`config.mk`:
```
export PLATFORM = asap7
export DESIGN_NAME = rom_writer
export DESIGN_NICKNAME = d
export VERILOG_FILES = /design/src/rtl/rom_pkg.sv /design/src/rtl/rom_phase_timer.sv /design/src/rtl/rom_writer.sv
export SDC_FILE = /design/constraint.sdc
export NUM_CORES = 1
export LEC_CHECK = 0
export BUFFER_PORTS_ARGS = -buffer_cell BUFx3_ASAP7_75t_R
export CORE_ASPECT_RATIO = 1.25
export CORE_MARGIN = 2
export CORE_UTILIZATION = 55
export CORNER = WC
export DETAILED_ROUTE_END_ITERATION = 12
export PLACE_DENSITY = 0.8
export SLEW_MARGIN = 20
export SYNTH_ARGS = -nofsm -noshare
export SYNTH_HDL_FRONTEND = slang
export SYNTH_HIERARCHICAL = 1
export SYNTH_MINIMUM_KEEP_SIZE = 0
export SYNTH_SLANG_ARGS = --single-unit
export TNS_END_PERCENT = 20
```
`constraint.sdc`:
```
# times in ps, capacitances in fF
create_clock -name clk -period 830 [get_ports clk]
set_clock_uncertainty 15 [all_clocks]
set_input_delay 207.5 -clock clk [delete_from_list [all_inputs] [get_ports clk]]
set_output_delay 207.5 -clock clk [all_outputs]
set_load 10 [all_outputs]
```
`src/rtl/rom_pkg.sv`:
```
// Shared definitions for the bipolar PROM programmer: chip IDs, widths, mode pin codes, status codes, FSM states.
// Latency: n/a (constants and pure functions only).
// Backpressure: n/a.
package rom_pkg;

    localparam int CHIP_IP3604 = 1;
    localparam int CHIP_IP3601 = 2;

    localparam int IP3604_DATA_WIDTH    = 8;
    localparam int IP3604_ADDRESS_WIDTH = 9;
    localparam int IP3601_DATA_WIDTH    = 4;
    localparam int IP3601_ADDRESS_WIDTH = 8;

    // V1..V4 mode pin patterns, bit0 = V1.
    localparam logic [3:0] OP_READ_IP3604    = 4'b0011;
    localparam logic [3:0] OP_PROGRAM_IP3604 = 4'b1100;
    localparam logic [3:0] OP_READ_IP3601    = 4'b0000;
    localparam logic [3:0] OP_PROGRAM_IP3601 = 4'b1111;

    typedef enum logic [1:0] {
        STATUS_OK              = 2'd0,
        STATUS_RETRY_EXHAUSTED = 2'd1,
        STATUS_ILLEGAL_BIT     = 2'd2
    } status_e;

    typedef enum logic [2:0] {
        ST_IDLE,
        ST_READ_SETTLE,
        ST_CHECK,
        ST_SETUP,
        ST_PULSE,
        ST_RECOVER,
        ST_VERIFY,
        ST_RESPOND
    } state_e;

    function automatic logic [3:0] read_code(input int chip);
        return (chip == CHIP_IP3601) ? OP_READ_IP3601 : OP_READ_IP3604;
    endfunction

    function automatic logic [3:0] program_code(input int chip);
        return (chip == CHIP_IP3601) ? OP_PROGRAM_IP3601 : OP_PROGRAM_IP3604;
    endfunction

    function automatic int data_width_of(input int chip);
        return (chip == CHIP_IP3601) ? IP3601_DATA_WIDTH : IP3604_DATA_WIDTH;
    endfunction

    function automatic int address_width_of(input int chip);
        return (chip == CHIP_IP3601) ? IP3601_ADDRESS_WIDTH : IP3604_ADDRESS_WIDTH;
    endfunction

endpackage

```
`src/rtl/rom_phase_timer.sv`:
```
// Down-counter that times one programming phase: load a length N, done is high on the Nth cycle after load.
// Latency: done asserts exactly N cycles after the load cycle; stays high until the next load.
// Backpressure: none; the caller reloads on every phase entry.
module rom_phase_timer #(
    parameter int CNT_W = 8
) (
    input  logic             clk,
    input  logic             reset,
    input  logic             load,
    input  logic [CNT_W-1:0] load_len,
    output logic             done
);

    logic [CNT_W-1:0] count;

    // Load N-1 so the final phase cycle is the one where the count reads zero; hold at zero afterwards.
    always_ff @(posedge clk) begin
        if (reset) begin
            count <= '0;
        end else if (load) begin
            count <= load_len - CNT_W'(1);
        end else if (count != '0) begin
            count <= count - CNT_W'(1);
        end
    end

    assign done = (count == '0);

endmodule

```
`src/rtl/rom_writer.sv`:
```
// Programs one PROM word per command: read, blow needed fuses LSB-first with pulse/verify/retry, report status.
// Latency: SETTLE+2 cycles with nothing to blow; each pulse attempt adds SETUP+PULSE+RECOVER+SETTLE+1 cycles.
// Backpressure: cmd_ready is high only in IDLE; commands offered while busy are not captured.
module rom_writer
    import rom_pkg::*;
#(
    parameter int DATA_WIDTH     = IP3604_DATA_WIDTH,
    parameter int ADDRESS_WIDTH  = IP3604_ADDRESS_WIDTH,
    parameter int CHIP           = CHIP_IP3604,
    parameter int SETTLE_CYCLES  = 4,
    parameter int SETUP_CYCLES   = 8,
    parameter int PULSE_CYCLES   = 100,
    parameter int RECOVER_CYCLES = 8,
    parameter int MAX_RETRIES    = 3
) (
    input  logic                     clk,
    input  logic                     reset,
    input  logic                     cmd_valid,
    output logic                     cmd_ready,
    input  logic [ADDRESS_WIDTH-1:0] cmd_address,
    input  logic [DATA_WIDTH-1:0]    cmd_data,
    input  logic [DATA_WIDTH-1:0]    data_line_in,
    output logic [ADDRESS_WIDTH-1:0] address_line,
    output logic [3:0]               operation,
    output logic [DATA_WIDTH-1:0]    prog_bit,
    output logic                     rsp_valid,
    output logic [1:0]               rsp_status,
    output logic [DATA_WIDTH-1:0]    rsp_data
);

    localparam int MAX_AB    = (SETTLE_CYCLES > SETUP_CYCLES) ? SETTLE_CYCLES : SETUP_CYCLES;
    localparam int MAX_CD    = (PULSE_CYCLES > RECOVER_CYCLES) ? PULSE_CYCLES : RECOVER_CYCLES;
    localparam int MAX_PHASE = (MAX_AB > MAX_CD) ? MAX_AB : MAX_CD;
    localparam int CNT_W     = $clog2(MAX_PHASE + 1);
    localparam int IDX_W     = (DATA_WIDTH > 1) ? $clog2(DATA_WIDTH) : 1;
    localparam int RTY_W     = $clog2(MAX_RETRIES + 1);

    state_e                   state;
    state_e                   state_nxt;

    logic [ADDRESS_WIDTH-1:0] addr_q;
    logic [DATA_WIDTH-1:0]    data_q;
    logic [DATA_WIDTH-1:0]    sample_q;
    logic [IDX_W-1:0]         idx_q;
    logic [RTY_W-1:0]         retry_q;
    status_e                  status_q;

    logic                     timer_load;
    logic [CNT_W-1:0]         timer_len;
    logic                     timer_done;

    logic                     capture;
    logic                     take_sample;
    logic                     idx_load;
    logic                     retry_clr;
    logic                     retry_inc;
    logic                     status_set;
    status_e                  status_nxt;

    logic [DATA_WIDTH-1:0]    need;
    logic                     illegal;
    logic                     found;
    logic [IDX_W-1:0]         found_idx;

    rom_phase_timer #(
        .CNT_W (CNT_W)
    ) u_timer (
        .clk      (clk),
        .reset    (reset),
        .load     (timer_load),
        .load_len (timer_len),
        .done     (timer_done)
    );

    // A blown fuse reads 1 and cannot be cleared; a bit still needed is wanted-1 but read-0.
    assign need    = data_q & ~sample_q;
    assign illegal = |(sample_q & ~data_q);

    // Lowest needed bit at or above the current index; bits below were already handled.
    always_comb begin
        found     = 1'b0;
        found_idx = idx_q;
        for (int i = 0; i < DATA_WIDTH; i++) begin
            if (!found && need[i] && (IDX_W'(i) >= idx_q)) begin
                found     = 1'b1;
                found_idx = IDX_W'(i);
            end
        end
    end

    // State register.
    always_ff @(posedge clk) begin
        if (reset) begin
            state <= ST_IDLE;
        end else begin
            state <= state_nxt;
        end
    end

    // Next-state, phase timer loads, datapath strobes and pin outputs.
    always_comb begin
        state_nxt   = state;
        timer_load  = 1'b0;
        timer_len   = '0;
        capture     = 1'b0;
        take_sample = 1'b0;
        idx_load    = 1'b0;
        retry_clr   = 1'b0;
        retry_inc   = 1'b0;
        status_set  = 1'b0;
        status_nxt  = STATUS_OK;
        cmd_ready   = 1'b0;
        rsp_valid   = 1'b0;
        prog_bit    = '0;
        operation   = read_code(CHIP);

        case (state)
            ST_IDLE: begin
                cmd_ready = 1'b1;
                if (cmd_valid) begin
                    capture    = 1'b1;
                    timer_load = 1'b1;
                    timer_len  = CNT_W'(SETTLE_CYCLES);
                    state_nxt  = ST_READ_SETTLE;
                end
            end
            ST_READ_SETTLE, ST_VERIFY: begin
                if (timer_done) begin
                    take_sample = 1'b1;
                    state_nxt   = ST_CHECK;
                end
            end
            ST_CHECK: begin
                if (illegal) begin
                    status_set = 1'b1;
                    status_nxt = STATUS_ILLEGAL_BIT;
                    state_nxt  = ST_RESPOND;
                end else if (!found) begin
                    status_set = 1'b1;
                    status_nxt = STATUS_OK;
                    state_nxt  = ST_RESPOND;
                end else if ((found_idx == idx_q) && (retry_q == RTY_W'(MAX_RETRIES))) begin
                    status_set = 1'b1;
                    status_nxt = STATUS_RETRY_EXHAUSTED;
                    state_nxt  = ST_RESPOND;
                end else begin
                    idx_load   = 1'b1;
                    retry_clr  = (found_idx != idx_q);
                    timer_load = 1'b1;
                    timer_len  = CNT_W'(SETUP_CYCLES);
                    state_nxt  = ST_SETUP;
                end
            end
            ST_SETUP: begin
                operation = program_code(CHIP);
                if (timer_done) begin
                    retry_inc  = 1'b1;
                    timer_load = 1'b1;
                    timer_len  = CNT_W'(PULSE_CYCLES);
                    state_nxt  = ST_PULSE;
                end
            end
            ST_PULSE: begin
                operation = program_code(CHIP);
                prog_bit  = DATA_WIDTH'(1) << idx_q;
                if (timer_done) begin
                    timer_load = 1'b1;
                    timer_len  = CNT_W'(RECOVER_CYCLES);
                    state_nxt  = ST_RECOVER;
                end
            end
            ST_RECOVER: begin
                operation = program_code(CHIP);
                if (timer_done) begin
                    timer_load = 1'b1;
                    timer_len  = CNT_W'(SETTLE_CYCLES);
                    state_nxt  = ST_VERIFY;
                end
            end
            ST_RESPOND: begin
                rsp_valid = 1'b1;
                state_nxt = ST_IDLE;
            end
            default: begin
                state_nxt = ST_IDLE;
            end
        endcase
    end

    // Command capture, readback sampling, bit/retry bookkeeping and response status.
    always_ff @(posedge clk) begin
        if (reset) begin
            addr_q   <= '0;
            data_q   <= '0;
            sample_q <= '0;
            idx_q    <= '0;
            retry_q  <= '0;
            status_q <= STATUS_OK;
        end else begin
            if (capture) begin
                addr_q  <= cmd_address;
                data_q  <= cmd_data;
                idx_q   <= '0;
                retry_q <= '0;
            end
            if (take_sample) begin
                sample_q <= data_line_in;
            end
            if (idx_load) begin
                idx_q <= found_idx;
            end
            if (retry_clr) begin
                retry_q <= '0;
            end else if (retry_inc) begin
                retry_q <= retry_q + RTY_W'(1);
            end
            if (status_set) begin
                status_q <= status_nxt;
            end
        end
    end

    assign address_line = addr_q;
    assign rsp_status   = status_q;
    assign rsp_data     = sample_q;

endmodule

```
# Yosys cells after proc, flatten, opt, wreduce, memory -nomap -nowiden
# Cells that the tools add are included.
# word_totals
elab_cells	136
in_bits	28
register_bits	42
output_inout_bits	33
# op_classes
n_shift	1
reduce_logical	33
bitwise_logic	4
n_addsub	3
n_eq_ne	15
mux	65
order_cmp	7
# op_table
operator	n
$mux W3	20
$pmux W7 S5	1
$mux W1	29
$mux W7	3
$pmux W3 S7	1
$mux W4	5
$and A8 B8 Y8	2
$not A8 Y8	2
$logic_and A1 B1 Y1	15
$sub A7 B1 Y7 const B	2
$eq A3 B3 Y1 const B	4
$ne A2 B2 Y1 const B	5
$ge A3 B3 Y1 const A	3
$mux W2	4
$mux W8	1
$reduce_or A8 Y1	1
$shl A1 B3 Y8 const A	1
$logic_not A1 Y1	7
$logic_not A7 Y1	1
$reduce_bool A7 Y1	1
$eq A3 B2 Y1 const B	2
$ge A1 B3 Y1 const A	2
$ge A2 B3 Y1 const A	2
$reduce_bool A2 Y1	3
10 further kinds	11

# Depth between registers and ports, before layout
# Gate-level depths: netlist of run 1.
# logic_depth
word_depth	39
ltp_mapped	15
mapped_depth_nobuf	12

# Hierarchy
# Netlist of run 1, hierarchy kept.
# modules_own_cells
module	seq_area_each_um2	area_per_inst_um2	instances	cells_per_inst
rom_writer	10.206	34.176	1	305
rom_phase_timer	2.041	6.809	1	54

# Least setup slack after synthesis of run 1
# No wires, ideal clock.
# synth_path
path_kind	register to register
startpoint	reg sample_q[1], in the netlist rsp_data[1]
endpoint	reg u_timer.count[3]
path_stages_with_launch	14
arrival_ps	742.3
t_required_ps	786.7
setup_ps	28.3
period_less_slack_ps	785.6
path_slack_ps	44.4
path_buffers	2
path_cell_list	DFFHQNx1 -> INVx1 -> OR3x1 -> OA211x2 -> OA211x2 -> AOI211x1 -> NOR3x1 -> AO221x1 -> BUFx6f -> BUFx2 -> AND2x2 -> AO21x1 -> XOR2x2 -> AND2x2
# synth_between
word_cells_on_any_way	50
cone_classes	add/sub: 1; eq/ne: 1; mux: 23; bitwise: 3; reduce/logical: 22
# synth_rtl
element	line_no	source
from (decl)	rom_writer.sv:43	logic [DATA_WIDTH-1:0] sample_q;
from (signal assigned)	rom_writer.sv:207	sample_q <= data_line_in;
$not A8 Y8	rom_writer.sv:76	assign need = data_q & ~sample_q;
$and A8 B8 Y8	rom_writer.sv:76	
$logic_and A1 B1 Y1 (2 in series)	rom_writer.sv:84	if (!found && need[i] && (IDX_W'(i) >= idx_q)) begin
$mux W1	rom_writer.sv:84	
$logic_not A1 Y1	rom_writer.sv:84	
$logic_and A1 B1 Y1 (2 in series)	rom_writer.sv:84	
$mux W1	rom_writer.sv:84	
$logic_not A1 Y1	rom_writer.sv:84	
[... 18 more ...]	--	
$eq A3 B3 Y1	rom_writer.sv:142	end else if ((found_idx == idx_q) && (retry_q == RTY_W'(MAX_RETRIES))) begin
$logic_and A1 B1 Y1	rom_writer.sv:142	
$mux W1	rom_writer.sv:142	
$mux W1	rom_writer.sv:138	end else if (!found) begin
$mux W1 *	rom_writer.sv:134	if (illegal) begin
$pmux W1 S3 *	rom_writer.sv:117	case (state)
net timer_load	rom_writer.sv:48	logic timer_load;
$mux W7 / $reduce_bool A2 Y1 (equally long branches)	--	
to (signal assigned)	rom_phase_timer.sv:21	count <= load_len - CNT_W'(1);
to (signal assigned)	rom_phase_timer.sv:23	count <= count - CNT_W'(1);
to (decl)	rom_phase_timer.sv:14	logic [CNT_W-1:0] count;
# Mark *: on every way through the listed nets, which the timed path passes. The rest lies on a longest branch.
# A chain may end at the register's enable or synchronous reset.

# Worst setup path in the final report of run 1
# layout_path
startpoint	reg idx_q[2]
endpoint	reg u_timer.count[6]
# layout_between
word_cells_on_any_way	57
cone_classes	add/sub: 1; order compare: 7; eq/ne: 1; mux: 25; reduce/logical: 23
# layout_rtl
element	line_no	source
from (decl)	rom_writer.sv:44	logic [IDX_W-1:0] idx_q;
from (signal assigned)	rom_writer.sv:210	idx_q <= found_idx;
$ge A1 B3 Y1	rom_writer.sv:84	
$logic_and A1 B1 Y1	rom_writer.sv:84	
$mux W1	rom_writer.sv:84	
$logic_not A1 Y1	rom_writer.sv:84	
$logic_and A1 B1 Y1 (2 in series)	rom_writer.sv:84	
$mux W1	rom_writer.sv:84	
$logic_not A1 Y1	rom_writer.sv:84	
$logic_and A1 B1 Y1 (2 in series)	rom_writer.sv:84	
[... 20 more ...]	--	
$eq A3 B3 Y1	rom_writer.sv:142	
$logic_and A1 B1 Y1	rom_writer.sv:142	
$mux W1	rom_writer.sv:142	
$mux W1 *	rom_writer.sv:138	
$mux W1 *	rom_writer.sv:134	
$pmux W1 S3 *	rom_writer.sv:117	
net timer_load	rom_writer.sv:48	
$mux W7 / $reduce_bool A2 Y1 (equally long branches)	--	
# Marked as above.

==> impl_metrics.csv, run 1 <==
group,metric,value,unit
synthesis,synthesis.area_per_instance,0.1142,µm²
timing,worst_slew_margin_rel,0.3664,
worst_setup_path,arrival_time_of_data_at_the_critical_path_endpoint,848,ps
worst_setup_path,critical_path.endpoint_type,"flip-flop",
timing,drv_slew,0,
grt,grt_first_pass_wirelength,1357,µm
placement,dpl.hpwl,677,µm
worst_setup_path,cp-start-kind,"flip-flop",
synthesis,synth_largest_type_area_fraction,0.2988,
timing,setup_violating_endpoint_count_in_the_final_report,0,
worst_setup_path,cp_cell_sequence,"BUFx2 > NAND2x1 > OR4x1 > OA211x2 > OA211x2 > NOR3x1 > NOR3x1 > AO221x1 > BUFx2 > NOR2x1 > AO21x1 > AO21x1 > OA21x2 > OA21x2",
clocking,numCtsBuffers,5,
cells_and_area,layout_common_cells,"BUFx3_ASAP7_75t_R (61), INVx1_ASAP7_75t_R (48), DFFHQNx1_ASAP7_75t_R (41)",
routing,routedWlPerCell,1.883,µm
synthesis,synth.yosys.seq_area_share,0.2988,
worst_setup_path,worst_path_largest_cell_delay,115,ps
timing,worst_pin_slew,202.8,ps
power,peakVddDrop,1.542,mV
floorplanning,initial_utilization,0.5656,
cells_and_area,insertedDiodeCount,0,
routing,drc,0,
clocking,hold_buffers,0,
clocking,clock_latency,84,ps
worst_setup_path,critPathSlowestCell,"DFFHQNx1_ASAP7_75t_R",
worst_setup_path,rr_endpoint,"u_timer/count[6]",
grt,grt_pass1_vias,2843,
min_path,timing.hold.worst.class,"flip-flop to flip-flop",
synthesis,synthCells,359,
grt,maximum_number_of_pins_on_one_net_before_global_route_repair,23,
cells_and_area,layout_commonest_cell,"BUFx3_ASAP7_75t_R",
routing,detail_route.vias_per_cell,6.705,
floorplanning,io_pins,61,
min_path,timing.hold.worst_endpoint,"rsp_status[1]",
cells_and_area,syn2layout_area_growth,11.99,%
routing,count_of_vias_placed_by_the_detailed_router,3091,
synthesis,syn_area,40.98,µm²
routing,detail_route.iter0.violations,78,
clocking,clk_pin_slew,62,ps
placement,numPortBuffers,60,
routing,routed_antenna_nets,0,
grt,global_route_total_overflow,0,
power,power,0.2937,mW
routing,m4_wirelength,86,µm
placement,place.detailed.instances,450,
placement,finalWeightedCongestion,0.5637,
synthesis,yosys.cell_types.count,37,
clocking,cts_tree,"built",
worst_setup_path,critPathRequiredTime,878,ps
floorplanning,fp-row-count,35,
cells_and_area,layout-drive-gt1-share,0.4527,
clocking,cts_max_level,2,
min_path,worst_hold_startpoint,"rsp_status[1]",
routing,routed-wl-m3,432,µm
synthesis,synthDominantAreaCellType,"DFFHQNx1_ASAP7_75t_R",
floorplanning,coreArea,72.46,µm²
routing,totalWireLength,868,µm
cells_and_area,finish.net_count,418,
worst_setup_path,rrSetupSlack,30,ps
synthesis,synth.area.top_cells,"DFFHQNx1_ASAP7_75t_R (30%), OA211x2_ASAP7_75t_R (9.7%), BUFx2_ASAP7_75t_R (8.4%)",
cells_and_area,n_fill_cell,417,
worst_setup_path,reg2reg_from,"idx_q[2]",
floorplanning,floorplan.die.height,13.65,µm
min_path,timing.hold.worst_path_depth,2,
timing,max_freq,1.250,GHz
floorplanning,die-area,160.0,µm²
power,p_per_area,6399,nW/µm²
worst_setup_path,worst-path-max-fanout,14,
cells_and_area,final_cell_count_no_fill,461,
status,run_status,"finished clean",
timing,shortest_period_the_worst_path_allows,800.2,ps
synthesis,synth-warning-count,33,
grt,groute.usage.overall,0.06516,
routing,m2Wirelength,318,µm
cells_and_area,postLayoutCoreUtil,0.6334,
routing,drt-pass1-iter-count,3,
clocking,clock-sinks,42,
power,cellLeakagePower,614.4,nW
timing,layout_worst_path_cycle_share,0.9641,
timing,final_hold_violating_endpoints,0,
synthesis,synth-seq-cells,42,
clocking,max-clock-path-buffers,2,
floorplanning,die-width,11.72,µm
job,max_cap_viol_count,0,
clocking,clock-root-buffer,"BUFx2_ASAP7_75t_R",
worst_setup_path,reg2regPathDepth,14,
worst_setup_path,critical_path_class,"flip-flop to flip-flop",
[cells in the mapped netlist]
master,instances
BUFx3_ASAP7_75t_R,2
AND5x2_ASAP7_75t_R,1
AO21x1_ASAP7_75t_R,15
AOI22x1_ASAP7_75t_R,4
XNOR2x1_ASAP7_75t_R,1
XOR2x2_ASAP7_75t_R,1
OA21x2_ASAP7_75t_R,16
NAND2x1_ASAP7_75t_R,17
XNOR2x2_ASAP7_75t_R,1
AND2x2_ASAP7_75t_R,16
DFFHQNx1_ASAP7_75t_R,42
AND5x1_ASAP7_75t_R,1
AOI21x1_ASAP7_75t_R,5
OAI21x1_ASAP7_75t_R,6
INVx2_ASAP7_75t_R,1
OA31x2_ASAP7_75t_R,2
AOI211x1_ASAP7_75t_R,1
TIELOx1_ASAP7_75t_R,1
BUFx6f_ASAP7_75t_R,4
AO31x2_ASAP7_75t_R,1
OR2x4_ASAP7_75t_R,1
OR5x1_ASAP7_75t_R,2
OR4x1_ASAP7_75t_R,3
AO32x1_ASAP7_75t_R,3
AND3x2_ASAP7_75t_R,1
OR2x2_ASAP7_75t_R,22
AND4x1_ASAP7_75t_R,3
NOR2x1_ASAP7_75t_R,10
NOR3x1_ASAP7_75t_R,4
OA221x2_ASAP7_75t_R,1
INVx1_ASAP7_75t_R,48
OA211x2_ASAP7_75t_R,34
AND3x1_ASAP7_75t_R,17
OAI22x1_ASAP7_75t_R,2
OR3x1_ASAP7_75t_R,22
AO221x1_ASAP7_75t_R,1
BUFx2_ASAP7_75t_R,47
[power breakdown]
part	internal [mW]	switching (mW)	total [mW]
clock network	0.0104	0.0159	0.0263
registers	0.0719	0.0130	0.0850
logic	0.0789	0.103	0.182
total	0.161	0.132	0.294
[cell families after synthesis]
group / synth area share
other: 0.001067
XOR/XNOR: 0.01210
flip-flops: 0.2988
AND/OR/NAND/NOR: 0.2736
AO/OA/AOI/OAI: 0.2597
buffers and inverters: 0.1547
[registers in the layout (all words and copies together) (netlist names)]
register	flops
retry_q	2
rsp_data	8
data_q	8
idx_q	3
state	3
u_timer/count	7
rsp_status	2
address_line	9
[critical path, delay by kind of cell (launching register included)]
kind / cells / cell delay [ps]
compound gates: 7 / 342
flops: 1 / 115
buf+inv: 2 / 107
simple gates: 5 / 198
[how the worst max path moves through the flow]
stage | slack [ps] | end | from | cells past startpoint
floorplan | 44 | u_timer/count[3] | rsp_data[1] | 13
global placement | 50 | u_timer/count[6] | idx_q[0] | 13
detailed placement | 32 | u_timer/count[6] | idx_q[2] | 13
CTS | 18 | u_timer/count[6] | idx_q[2] | 13
global route | -0.8 | u_timer/count[5] | idx_q[2] | 13
finish | 30 | u_timer/count[6] | idx_q[2] | 14
[metrics by stage]
step | worst slack [ps] | hold slack [ps] | instance area (µm²) | TNS, ps
global placement | 50.03 | 92.46 | 44.91 | 0
global route | -0.7643 | 94.70 | 45.90 | -0.7643
floorplan | 44.41 | 82.69 | 41.29 | 0
CTS | 17.67 | 89.62 | 45.65 | 0
detailed placement | 32.41 | 89.67 | 44.91 | 0
finish | 29.81 | 90.02 | 45.90 | 0
[metal layers]
layer | GRT usage | part of all wire | up-vias
M5 | 0.01975 | 0.035 | 0
M6 | 0 | 0 | 0
M4 | 0.02560 | 0.099 | 32
M3 | 0.1374 | 0.50 | 196
M2 | 0.1326 | 0.37 | 1624
M1 | - | - | 1239
M7 | 0 | 0 | -
[area by class of cell]
class	instances	area, µm²	share of cell area
flip-flops and latches	42	12.26	0.2672
inverters	49	2.158	0.04701
clock buffers	7	0.6415	0.01398
repair buffers	70	5.992	0.1306
tie cells	8	0.3499	0.007624
clock inverters	1	0.1021	0.002224
well taps	70	2.041	0.04447
multi-input cells	214	22.35	0.4870
[timing repair]
item,in CTS,in global routing
gates resized for setup,0,2
setup buffers,0,3
endpoints found under the setup margin,0,2
hold endpoints to repair,0,0
Note: power is estimated with default switching activity, not from simulation.
==> run 2, diff against run 1 <==
--- a/config.mk
+++ b/config.mk
@@ -5,7 +5,7 @@
 export SDC_FILE = /design/constraint.sdc
 export NUM_CORES = 1
 export LEC_CHECK = 0
-export BUFFER_PORTS_ARGS = -buffer_cell BUFx3_ASAP7_75t_R
+export BUFFER_PORTS_ARGS = -buffer_cell BUFx2_ASAP7_75t_R
 export CORE_ASPECT_RATIO = 1.25
 export CORE_MARGIN = 2
 export CORE_UTILIZATION = 55
==> run 2 against run 1 <==
Compared with the run above: combinational power down 2%; non-clock buffer count down 2; sequential power about the same; die area unchanged; clock power about the same; core utilization down 1.4 points; cell count down 0.43%; final area down 2.2%; critical path depth down 1; worst hold slack better by 1.2 ps; global-route usage down 0.15 points.
==> impl_metrics.csv, run 2 (synthesized netlist as in run 1, its figures left out) <==
group,metric,value,unit
status,run_status,"finished clean",
clocking,clock_latency,84,ps
timing,grt_setup_unrepaired,"no",
power,share_comb_of_total_power,0.615,
routing,count_of_vias_placed_by_the_detailed_router,3059,
clocking,numCtsBuffers,5,
timing,max_freq,1.240,GHz
power,cellLeakagePower,567.6,nW
worst_setup_path,worst_path_dominant_cell_family,"simple AND/OR/NAND/NOR gates",
placement,post-place-ws,27.01,ps
clocking,cts_tree,"built",
worst_setup_path,rrSetupSlack,23,ps
timing,drv_slew,0,
floorplanning,floorplan.die.height,13.65,µm
cells_and_area,finish.net_count,416,
min_path,timing.hold.worst_path_depth,2,
min_path,worst_hold_startpoint,"rsp_status[1]",
floorplanning,coreArea,72.46,µm²
worst_setup_path,critical_path.endpoint_type,"flip-flop",
power,p_per_area,6450,nW/µm²
worst_setup_path,worst-path-max-fanout,11,
power,p_switching,0.1318,mW
power,power,0.2895,mW
power,sw_frac_of_total,0.4554,
cells_and_area,postLayoutCoreUtil,0.6193,
timing,worst_pin_slew,202.3,ps
cells_and_area,n_fill_cell,427,
worst_setup_path,critPathRequiredTime,879,ps
routing,drt-pass1-iter-count,3,
grt,grt_pass1_vias,2885,
placement,numPortBuffers,60,
clocking,clock-root-buffer,"BUFx2_ASAP7_75t_R",
timing,shortest_period_the_worst_path_allows,806.7,ps
min_path,timing.hold.worst_endpoint,"rsp_status[1]",
power,power.clock.fraction,0.092,
timing,final_hold_violating_endpoints,0,
worst_setup_path,critPathSlowestCell,"DFFHQNx1_ASAP7_75t_R",
routing,drc,0,
worst_setup_path,critical_path_class,"flip-flop to flip-flop",
worst_setup_path,arrival_time_of_data_at_the_critical_path_endpoint,856,ps
clocking,clock-sinks,42,
min_path,timing.hold.worst.class,"flip-flop to flip-flop",
worst_setup_path,reg2regPathDepth,13,
placement,place.detailed.instances,451,
cells_and_area,final_cell_count_no_fill,459,
worst_setup_path,cp_cell_sequence,"BUFx2 > AO21x1 > AND3x1 > NOR2x1 > OA211x2 > NOR3x1 > NOR3x1 > AO221x2 > BUFx2 > AND3x1 > AO21x1 > XOR2x2 > AND2x2",
power,internal_power,0.1571,mW
timing,final_critical_path_setup_slack,23.29,ps
routing,routed_antenna_nets,0,
clocking,cts_post_setup_buffers_inserted,0,
clocking,cts_max_level,2,
worst_setup_path,reg2reg_from,"idx_q[2]",
power,peakVddDrop,1.486,mV
routing,totalWireLength,839,µm
placement,finalWeightedCongestion,0.5838,
clocking,clk_pin_slew,67,ps
grt,global_route_total_overflow,0,
grt,maximum_number_of_pins_on_one_net_before_global_route_repair,23,
cells_and_area,regArea,12.25,µm²
cells_and_area,insertedDiodeCount,0,
worst_setup_path,cp-start-kind,"flip-flop",
timing,layout_worst_path_cycle_share,0.9719,
routing,detail_route.iter0.violations,110,
worst_setup_path,cp_buf_inv_count,2,
routing,routedWlPerCell,1.828,µm
worst_setup_path,rr_endpoint,"u_timer/count[3]",
job,max_cap_viol_count,0,
cells_and_area,layout_commonest_cell,"BUFx2_ASAP7_75t_R",
floorplanning,die-width,11.72,µm
grt,groute.usage.overall,0.06363,
timing,fin_setup_tns,0,ps
floorplanning,die-area,160.0,µm²
worst_setup_path,worst_path_largest_cell_delay,122,ps
timing,worst_slew_margin_rel,0.3678,
cells_and_area,layout-drive-gt1-share,0.4499,
cells_and_area,layout_common_cells,"BUFx2_ASAP7_75t_R (73), INVx1_ASAP7_75t_R (48), DFFHQNx1_ASAP7_75t_R (42)",
cells_and_area,area_used_by_multi_input_combinational_logic,22.37,µm²
power,share_seq_of_total_power,0.293,
floorplanning,initial_utilization,0.5656,
cells_and_area,number_of_flip_flops_under_the_largest_register_name,9,
floorplanning,io_pins,61,
routing,detail_route.vias_per_cell,6.664,
grt,grt_first_pass_wirelength,1336,µm
timing,setup_violating_endpoint_count_in_the_final_report,0,
cells_and_area,syn2layout_area_growth,9.499,%
clocking,max-clock-path-buffers,2,
placement,dpl.hpwl,658.3,µm
floorplanning,fp-row-count,35,
-- run 2: routing by layer --
layer | vias to the layer above | wire, µm | global-route usage | share of wire
M1 | 1235 | - | - | -
M2 | 1627 | 313 | 0.1295 | 0.37
M3 | 166 | 406 | 0.1327 | 0.48
M4 | 31 | 84 | 0.02359 | 0.10
M5 | 0 | 35 | 0.02260 | 0.042
M6 | 0 | 0 | 0 | 0
M7 | - | 0 | 0 | 0
-- run 2: cell type report --
| type | instances | area share |
|---|---|---|
| clock buffer | 6 | 0.01267 |
| clock inverter | 2 | 0.004224 |
| inverter | 49 | 0.04808 |
| multi-input combinational | 214 | 0.4984 |
| sequential | 42 | 0.2729 |
| tap | 70 | 0.04548 |
| tie | 8 | 0.007797 |
| timing repair buffer | 68 | 0.1105 |
-- run 2: how the worst max path moves through the flow --
stage	to	slack, ps	cells past startpoint	startpoint
floorplan	u_timer/count[3]	44	13	rsp_data[1]
global placement	u_timer/count[3]	44	12	idx_q[2]
detailed placement	u_timer/count[3]	27	13	idx_q[2]
CTS	u_timer/count[3]	10	13	idx_q[2]
global route	u_timer/count[3]	0.9	13	idx_q[2]
finish	u_timer/count[3]	23	13	idx_q[2]
-- run 2: timing repair --
item | in CTS | in global routing
gates resized for setup | 0 | 1
hold buffers | 0 | 0
endpoints found under the hold margin | 0 | 0
setup endpoints to repair | 0 | 4
-- run 2: metrics by stage --
step                      cell area, µm²  hold WS [ps]
final                              44.88         91.21
after global routing               44.88         93.96
after CTS                          44.86         90.37
after detailed placement           44.10         89.53
after global placement             44.10         91.49
after floorplan                    41.29         82.69
-- run 2: worst register-to-register path, stage delays in order, from the launching register on --
cell and delay, ps:
DFFHQNx1_ASAP7_75t_R 122, BUFx2_ASAP7_75t_R 71, AO21x1_ASAP7_75t_R 36, AND3x1_ASAP7_75t_R 55
NOR2x1_ASAP7_75t_R 30, OA211x2_ASAP7_75t_R 63, NOR3x1_ASAP7_75t_R 45, NOR3x1_ASAP7_75t_R 55
AO221x2_ASAP7_75t_R 92, BUFx2_ASAP7_75t_R 56, AND3x1_ASAP7_75t_R 29, AO21x1_ASAP7_75t_R 38
XOR2x2_ASAP7_75t_R 50, AND2x2_ASAP7_75t_R 28
-- run 2: power groups by stage --
stage	logic [mW]	registers, mW	clock network (mW)
floorplan	0.172	0.0827	0
global placement	0.176	0.0871	0
detailed placement	0.177	0.0870	0
CTS	0.178	0.0850	0.0271
global route	0.185	0.0860	0.0284
finish	0.178	0.0849	0.0266
==> run 3, diff against run 2 <==
--- a/config.mk
+++ b/config.mk
@@ -11,7 +11,7 @@
 export CORE_UTILIZATION = 55
 export CORNER = WC
 export DETAILED_ROUTE_END_ITERATION = 12
-export PLACE_DENSITY = 0.8
+export PLACE_DENSITY = 0.82
 export SLEW_MARGIN = 20
 export SYNTH_ARGS = -nofsm -noshare
 export SYNTH_HDL_FRONTEND = slang
==> run 3 against run 2 <==
Compared with the run above: maximum frequency is 2.5% higher; non-clock buffer count is 1 lower; via count is 1.7% lower; sequential cell count stayed put; critical path type unchanged; clock power is 17% higher; cell count is 0.22% lower; sequential power hardly changed.
==> impl_metrics.csv, run 3 (synthesized netlist as in run 1, its figures left out) <==
group,metric,value,unit
status,run_status,"finished clean",
power,power.clock.fraction,0.106,
clocking,clk_pin_slew,61,ps
floorplanning,die-area,160.0,µm²
timing,worst_pin_slew,199.0,ps
timing,shortest_period_the_worst_path_allows,786.9,ps
floorplanning,floorplan.die.height,13.65,µm
floorplanning,fp-row-count,35,
power,p_per_area,6520,nW/µm²
cells_and_area,insertedDiodeCount,0,
routing,detail_route.vias_per_cell,6.563,
clocking,clock_latency,83,ps
timing,layout_worst_path_cycle_share,0.9481,
min_path,timing.hold.worst.class,"flip-flop to flip-flop",
grt,grt_pass1_vias,2826,
floorplanning,coreArea,72.46,µm²
power,power,0.2935,mW
worst_setup_path,worst_path_largest_cell_delay,131,ps
floorplanning,initial_utilization,0.5656,
routing,routed_antenna_nets,0,
cells_and_area,layout-drive-gt1-share,0.4510,
cells_and_area,finish.net_count,415,
cells_and_area,layout_common_cells,"BUFx2_ASAP7_75t_R (73), INVx1_ASAP7_75t_R (48), DFFHQNx1_ASAP7_75t_R (41)",
clocking,max-clock-path-buffers,2,
clocking,cts_post_setup_buffers_inserted,0,
power,peakVddDrop,1.432,mV
routing,drc,0,
cells_and_area,layout_commonest_cell,"BUFx2_ASAP7_75t_R",
worst_setup_path,critical_path.endpoint_type,"flip-flop",
power,internal_power,0.1626,mW
timing,worst_slew_margin_rel,0.3783,
power,share_seq_of_total_power,0.290,
timing,fin_setup_tns,0,ps
timing,setup_violating_endpoint_count_in_the_final_report,0,
clocking,clock-sinks,42,
cells_and_area,finish.instance_area,45.01,µm²
worst_setup_path,worst-path-max-fanout,11,
routing,detail_route.iter0.violations,78,
worst_setup_path,arrival_time_of_data_at_the_critical_path_endpoint,834,ps
worst_setup_path,critPathSlowestCell,"DFFHQNx2_ASAP7_75t_R",
timing,final_hold_violating_endpoints,0,
clocking,cts_tree,"built",
worst_setup_path,worst_path_dominant_cell_family,"compound AO/OA/AOI/OAI gates",
clocking,numCtsBuffers,5,
routing,totalWireLength,829,µm
worst_setup_path,critPathRequiredTime,877,ps
routing,drt-pass1-iter-count,4,
placement,standard_cell_area_after_detailed_placement,44.03,µm²
clocking,clock-root-buffer,"BUFx2_ASAP7_75t_R",
grt,groute.usage.overall,0.06364,
power,sw_frac_of_total,0.4441,
floorplanning,die-width,11.72,µm
worst_setup_path,cp-start-kind,"flip-flop",
cells_and_area,n_fill_cell,394,
cells_and_area,area_used_by_multi_input_combinational_logic,22.37,µm²
power,p_switching,0.1303,mW
placement,dpl.hpwl,654.1,µm
worst_setup_path,cp_buf_inv_count,1,
cells_and_area,syn2layout_area_growth,9.820,%
cells_and_area,number_of_flip_flops_under_the_largest_register_name,9,
timing,max_freq,1.271,GHz
placement,finalWeightedCongestion,0.5710,
grt,maximum_number_of_pins_on_one_net_before_global_route_repair,23,
grt,grt_first_pass_wirelength,1334,µm
routing,count_of_vias_placed_by_the_detailed_router,3006,
routing,routedWlPerCell,1.810,µm
job,max_cap_viol_count,0,
timing,drv_slew,0,
grt,global_route_total_overflow,0,
cells_and_area,regArea,12.26,µm²
power,share_comb_of_total_power,0.603,
floorplanning,io_pins,61,
placement,numPortBuffers,60,
clocking,cts_max_level,2,
power,cellLeakagePower,571.0,nW
worst_setup_path,cp_cell_sequence,"OR3x1 > AO32x1 > OA211x2 > OA211x2 > NOR3x1 > NOR3x1 > AO221x2 > INVx2 > OR5x1 > AO21x1 > OA21x2 > OA21x2",
timing,grt_setup_unrepaired,"no",
worst_setup_path,critical_path_class,"flip-flop to flip-flop",
## run 3: through the flow
| stage | utilization | std cells | hold WS (ps) | setup slack (ps) |
|---|---|---|---|---|
| after floorplan | - | 366 | 82.69 | 44.41 |
| after global placement | 0.6076 | 450 | 92.10 | 56.13 |
| after detailed placement | 0.6076 | 450 | 90.72 | 38.01 |
| after CTS | 0.6207 | 458 | 91.73 | 25.09 |
| after global routing | 0.6211 | 458 | 96.50 | 13.52 |
| final | 0.6211 | 458 | 93.55 | 43.06 |
## run 3: worst register-to-register path, delay by kind of cell, from the launching register on
kind | cells | stage delay, ps
simple gates | 4 | 199
compound gates | 7 | 391
flops | 1 | 131
buf+inv | 1 | 31
## run 3: final timing paths
check,from,end,slack (ps),cells past startpoint
setup / recovery,idx_q[0],u_timer/count[6],43,12
hold / removal,rsp_status[1],rsp_status[1],94,2
setup reg to reg,idx_q[0],u_timer/count[6],43,12
hold reg to reg,rsp_status[1],rsp_status[1],94,2
## run 3: metal layers
metal  vias up  wire length (µm)  GRT usage
M1        1232                 -          -
M2        1554               307     0.1312
M3         184               391     0.1300
M4          36                91    0.02510
M5           0                39    0.02286
M6           0                 0          0
M7           -                 0          0
## run 3: what timing repair did
item,4_1_cts,5_1_grt
gates resized for setup,0,2
endpoints found under the setup margin,0,2
hold buffers,0,0
## run 3: layout make-up
class                      count  area share
clock buffer                   7     0.01944
clock inverter                 1    0.001620
inverter                      49     0.04794
multi-input combinational    214      0.4969
sequential                    42      0.2724
tap                           70     0.04535
tie                            8    0.007775
timing repair buffer          67      0.1085
## run 3: power groups by stage
stage | logic (mW) | registers [mW] | clock network, mW
after detailed placement | 0.177 | 0.0872 | 0
after global placement | 0.176 | 0.0872 | 0
final | 0.177 | 0.0852 | 0.0312
after floorplan | 0.172 | 0.0827 | 0
after global routing | 0.185 | 0.0862 | 0.0328
after CTS | 0.177 | 0.0851 | 0.0315
